### src/rtl/dmem_responder.sv
// dmem_responder: wait-state data-memory responder with an IDLE/WAIT/RESP handshake.
// Defining DMEM_BYTE_EN_EN adds the req_be byte-enable input for writes.
module dmem_responder #(
   parameter int DEPTH = 64,
   parameter int WAIT_CYCLES = 2
) (
   input  logic        clk,
   input  logic        reset,
   input  logic        req_valid,
   output logic        req_ready,
   input  logic        req_we,
   input  logic [31:0] req_addr,
   input  logic [31:0] req_wdata,
`ifdef DMEM_BYTE_EN_EN
   input  logic [3:0]  req_be,
`endif
   output logic        resp_valid,
   output logic [31:0] resp_rdata,
   output logic        resp_err
);
   localparam int AW = $clog2(DEPTH);
   typedef enum logic [1:0] {IDLE, WAIT, RESP} state_t;
   state_t state, state_n;
   logic [3:0] cnt;
   logic we_q, err_q, accept, enter, c_we, c_err;
   logic [31:0] addr_q, wdata_q, rdata_q, c_addr, c_wdata, c_mask;
   logic [AW-1:0] c_idx;
   logic [31:0] mem [DEPTH];
`ifdef DMEM_BYTE_EN_EN
   logic [3:0] be_q, c_be;
`endif
   assign req_ready = state == IDLE;
   assign accept = req_valid && req_ready;
   assign resp_valid = state == RESP;
   assign resp_rdata = resp_valid ? rdata_q : '0;
   assign resp_err = resp_valid && err_q;
   always_comb begin
      state_n = state;
      state_n = state == IDLE ? (req_valid ? (WAIT_CYCLES > 0 ? WAIT : RESP) : IDLE) :
                state == WAIT ? (cnt == 0 ? RESP : WAIT) : IDLE;
   end
   assign enter = state_n == RESP && state != RESP;
   // With no wait state the commit edge is the acceptance edge, so use the live request.
   assign c_we = req_ready ? req_we : we_q;
   assign c_addr = req_ready ? req_addr : addr_q;
   assign c_wdata = req_ready ? req_wdata : wdata_q;
   assign c_idx = c_addr[AW+1:2];
   assign c_err = (c_addr[1:0] != 2'b00) || ((c_addr >> (AW + 2)) != 32'd0);
`ifdef DMEM_BYTE_EN_EN
   assign c_be = req_ready ? req_be : be_q;
   assign c_mask = {{8{c_be[3]}}, {8{c_be[2]}}, {8{c_be[1]}}, {8{c_be[0]}}};
`else
   assign c_mask = '1;
`endif
   always_ff @(posedge clk)
      if (!reset) state <= IDLE;
      else state <= state_n;
   always_ff @(posedge clk) begin
      if (!reset) begin
         cnt <= '0;
         we_q <= 1'b0;
         addr_q <= '0;
         wdata_q <= '0;
         rdata_q <= '0;
         err_q <= 1'b0;
`ifdef DMEM_BYTE_EN_EN
         be_q <= '0;
`endif
      end else begin
         if (accept) begin
            we_q <= req_we;
            addr_q <= req_addr;
            wdata_q <= req_wdata;
            cnt <= 4'(WAIT_CYCLES - 1);
`ifdef DMEM_BYTE_EN_EN
            be_q <= req_be;
`endif
         end else if (state == WAIT && cnt != 0) cnt <= cnt - 4'd1;
         if (enter) begin
            err_q <= c_err;
            rdata_q <= (c_we || c_err) ? '0 : mem[c_idx];
         end
      end
   end
   always_ff @(posedge clk)
      if (reset && enter && c_we && !c_err) mem[c_idx] <= (mem[c_idx] & ~c_mask) | (c_wdata & c_mask);
endmodule

### config.mk
export PLATFORM = ihp-sg13g2
export DESIGN_NAME = dmem_responder
export DESIGN_NICKNAME = d
export VERILOG_FILES = /design/src/rtl/dmem_responder.sv
export SDC_FILE = /design/constraint.sdc
export NUM_CORES = 2
export LEC_CHECK = 0
export ABC_CLOCK_PERIOD_IN_PS = 2600
export BUFFER_PORTS_ARGS = -buffer_cell sg13g2_buf_2
export CAP_MARGIN = 20
export CORE_MARGIN = 17
export CORE_UTILIZATION = 30
export DETAILED_ROUTE_END_ITERATION = 12
export GPL_TIMING_DRIVEN = 0
export PLACE_DENSITY_LB_ADDON = 0.25
export SYNTH_ARGS = -nofsm -noshare
export SYNTH_HDL_FRONTEND = slang
export SYNTH_SLANG_ARGS = --single-unit
### constraint.sdc
create_clock -name clk -period 2.6 [get_ports clk]
set_input_delay 0.13 -clock clk [delete_from_list [all_inputs] [get_ports clk]]
set_output_delay 0.13 -clock clk [all_outputs]
set_load 0.005 [all_outputs]
# Yosys cells after proc, flatten, opt, wreduce, memory -nomap -nowiden
# Memories as Yosys holds them, arrays and structs flattened.
# Cells that the tools add are included.
# totals
ff_bits	104
latch_bits	0
ramBits	2048
romBits	0
output_inout_bits	35
word_cells	45
n_memories	1
# classes
n_addsub	1
mul	0
div_mod_pow	0
n_lt_le_gt_ge	0
n_eq_ne	4
shift	0
n_mux	13
n_bitwise	1
reduce_logical	17
# memory_table
name	words	width	rd	rd_ports_with_merged_regs	write_ports	line_no	rtl
mem	64	32	1	0	1	28	logic [31:0] mem [DEPTH];
# op_table
op	n
two-way mux 32 bit	4
nonzero test 32 bit	1
logical AND 1 bit	7
two-way mux 1 bit	6
two-way mux 2 bit	3
== test 2 bit, second input constant	2
logical NOT 4 bit	1
nonzero test 2 bit	2
nonzero test 4 bit	1
subtractor 4 x 1 -> 4 bit, second input constant	1
== test 2 x 1 -> 1 bit, second input constant	1
logical NOT 2 bit	1
logical OR 1 bit	2
!= test 2 bit, second input constant	1
OR reduction 2 bit	1
logical NOT 1 bit	1
NOT 1 bit	1

# Logic depth before layout (Yosys ltp)
# depth
depth_word	11
depth_mapped	16
ltp_nobuf	9

# Least setup slack after synthesis
# Ideal clock, no wire load.
# synth_timing
path_type	register to register
start	reg state[0]
end	mem mem[7][31]
t_arrival_ps	1679
setup_slack_ps	791
path_stages_with_launch	16
path_buffers	8
synth_period_minus_slack_ps	1809
path_cell_list	dfrbpq_1 -> buf_8 -> or2_1 -> buf_8 -> buf_16 -> nor4_2 -> nand4_1 -> a21o_1 -> buf_4 -> nor4_2 -> buf_8 -> buf_16 -> nand3_1 -> buf_8 -> buf_16 -> o21ai_1
# synth_between
elab_chain_len	10
# synth_lines
element	line_no	rtl
start: declaration	23	state_t state, state_n;
start signal: assignment	57	else state <= state_n;
== test 2 x 1 -> 1 bit	40	state == WAIT ? (cnt == 0 ? RESP : WAIT) : IDLE;
two-way mux 2 bit	40	
two-way mux 2 bit	39	state_n = state == IDLE ? (req_valid ? (WAIT_CYCLES > 0 ? WAIT : RESP) : IDLE) :
== test 2 bit	42	assign enter = state_n == RESP && state != RESP;
logical AND 1 bit	42	
logical AND 1 bit (3 in series)	86	if (reset && enter && c_we && !c_err) mem[c_idx] <= (mem[c_idx] & ~c_mask) | (c_wdata & c_mask);
two-way mux 1 bit	86	
two-way mux 1 bit (implied by the code)	86	
end: declaration	28	
# Parallel ways exist; a longest one is shown, timed or not.

# Worst setup path in the final report
# layout_timing
start	reg addr_q[2]
end	reg rdata_q[26]
# layout_between
elab_chain_len	3
# layout_lines
element	line_no	rtl
start: declaration	26	logic [31:0] addr_q, wdata_q, rdata_q, c_addr, c_wdata, c_mask;
start signal: assignment	72	addr_q <= req_addr;
two-way mux 32 bit	45	assign c_addr = req_ready ? req_addr : addr_q;
memory (64 x 32 bit)	-	
two-way mux 32 bit	81	rdata_q <= (c_we || c_err) ? '0 : mem[c_idx];
end signal: assignment	81	
end: declaration	26	
# Every way passes these cells.
# A chain may end at the register's enable or synchronous reset.

==> run metrics <==
Register Area=105000 sq um; DRT iter0 DRCs=19.7k; Die X-Extent=820 microns; initial antenna violation count=91; worst r2r src=addr_q[2]$_SDFFE_PN0P_; Max Cap Viol=0; Power Total=0.0883 W; max incr delay on CP=530 ps; Relative slew margins=0.527; vias in the first global route=92.2k; peak supply drop=21900 uV; period utilisation layout=1.42; clock root buffer=buf_16; worst setup path category=reg2reg; register bit total from synthesis=2152; Final Max Tran Viols=0; count leader, synth=nand2_1; Seq/Total Area, Yosys=0.569; multi-input logic area=61700 sq um; layout cell share with drive strength beyond 1=0.149; Die Y=820 microns; Synth Flop Type=dfrbpq_1; Crit. Startpoint=addr_q[2]$_SDFFE_PN0P_; status=finished, violations left; hpwl dp=840 mm; pre-CTS setup slack=-3780 ps; Final GP Congestion=0.622; Fillers=37.2k; CTS tree=done; setup_tns=-667880 ps; final core utilization=0.399; Routed Antenna Nets=0; Synth area leaders=dfrbpq_1 (57%), o21ai_1 (11%), nand2_1 (9.1%); TritonCTS Buffers=343; final wirelength=1040 mm; critical path startpoint category=register; I/O pin count=103; clock latency on the worst-skew pair=480 ps; RSZ-0062 raised after global routing=true; GR Overflow Total=0; violated checks=max-fanout violations, negative setup slack; Post-synth top cells=nand2_1 (2321), o21ai_1 (2256), dfrbpq_1 (2152), a22oi_1 (780), buf_8 (333); area leader, netlist=dfrbpq_1; max-fanout violation count=21; Slew @ Worst Pin=1190 ps; CTS Buffer Depth=4; static leakage=25000 nW; clock-pin slew on the worst setup and hold paths=30 ps; worst min path class=in2reg; Cell Area, Synth=185000 sq um; slowest CP cell=o21ai_1; Worst Setup End Kind=register; cell mode on critical path=o21ai_1; crit path cell chain=buf_2 > buf_1 > buf_1 > buf_2 > buf_1 > nor2b_1 > o21ai_1 > a21oi_1 > a21o_1 > o21ai_1 > o21ai_1 > nor4_2 > o21ai_1; worst endpoint required time=2930 ps; post-synthesis cell count=9974; Core Area=614000 sq um; Syn Area/Cell=18.6 sq um; Vias=108k; Layout area overhead=32.3%; Nets=14.0k; IO Port Bufs=96; Final Skew=26.7 ps; power density over cell area=360 nW/um^2; drt drc=0; crit-path max FO=8; largest net degree at the start of global routing=9; routed len/inst=73.3 microns; crit path setup slack, layout=-1100 ps; GRT Resource Usage Total=0.190; Syn. warnings=1; Final Hold Fails=0; htree depth=6; first-pass GRT wire length=1250 mm; # Taps=0; std cell rows=207; Starting Density=0.301; vias per cell=7.62; final setup violation count=2045; top-area cell type share of the netlist area=0.569; clock sinks=2152; Max Clk Rate=270 MHz; DRT Pass-1 Iters=5; worst hold slack=215 ps; HP Start=req_wdata[14]; post-synth cell types=32; area of the die=672000 sq um; fin crit period=3700 ps; crit path DAT=4030 ps
-- power by group --
part | internal (W) | switching, W | total, W
registers | 0.0449 | 0.0000230 | 0.0450
clock network | 0.0220 | 0.0119 | 0.0339
logic | 0.00236 | 0.00706 | 0.00942
-- path summary, 6_finish.rpt --
check | end | slack [ps] | cells after the start
hold / removal | wdata_q[14]$_SDFFE_PN0P_ | 220 | 4
setup reg to reg | rdata_q[26]$_SDFFE_PN0P_ | -1100 | 13
hold reg to reg | mem[60][29]$_DFFE_PP_ | 280 | 2
setup / recovery | rdata_q[26]$_SDFFE_PN0P_ | -1100 | 13
-- routing by layer --
metal	GRT usage	wire (microns)
Metal5	0.0217	48900
Metal4	0.0898	198000
Metal3	0.307	442000
Metal2	0.352	349000
-- worst max-delay path: cells and delay by family (launching register included) --
family / cells / cell delay (ps)
flip-flops: 1 / 170
AND/OR/NAND/NOR: 2 / 490
AO/OA/AOI/OAI: 6 / 1510
buffers and inverters: 5 / 1360
-- cell families (layout without fill, tap and decap cells) --
logic type,Yosys count,in the layout,share of synthesized area
mux,253,253,0.0248
flops,2152,2152,0.569
simple gates,3086,3086,0.132
compound gates,3360,3360,0.175
buf+inv,1122,3025,0.0990
other cells,1,2273,0.0000392
-- timing repair --
action,CTS,global route
resized for setup,1202,509
hold buffers,73,0
pin swaps,159,116
hold endpoints to repair,82,0
setup buffers,151,103
endpoints found under the setup margin,2173,2113
-- through the flow --
step,instance area [sq um],cells
after global placement,202000,12200
after CTS,240000,13900
after detailed placement,211000,13300
after floorplan,201000,12100
after global routing,245000,14100
final,245000,14100
-- flip-flops by register name, summed over array words and instances (netlist names) --
name     cells
wdata_q     32
cnt          4
err_q        1
mem       2048
addr_q      32
rdata_q     32
we_q         1
state        2
-- cells in the final DEF (no fill, tap or decap), drive strengths merged, types with 6 or more instances in the layout --
| cell type | count |
|---|---|
| nor3 | 15 |
| a21o | 54 |
| nand3b | 6 |
| nor4 | 25 |
| or2 | 14 |
| and4 | 35 |
| nand4 | 122 |
| and2 | 115 |
| a221oi | 76 |
| nor2 | 32 |
| a21oi | 194 |
| inv | 21 |
| nand2 | 2321 |
| antennanp | 121 |
| tiehi | 2152 |
| o21ai | 2256 |
| mux2 | 253 |
| a22oi | 780 |
| nand2b | 39 |
| buf | 2931 |
| dlygate4sd3 | 73 |
| nand3 | 307 |
| nor2b | 29 |
| and3 | 18 |
| dfrbpq | 2152 |
-- area by class of cell --
class,count,share of cell area
tie cells,2152,0.0637
multi-input cells,6699,0.252
plain buffers,1091,0.0865
clock buffers,395,0.0730
flip-flops and latches,2152,0.430
inverters,21,0.000585
diodes,121,0.00269
repair buffers,1518,0.0916
(Power assumes the default switching activity.)
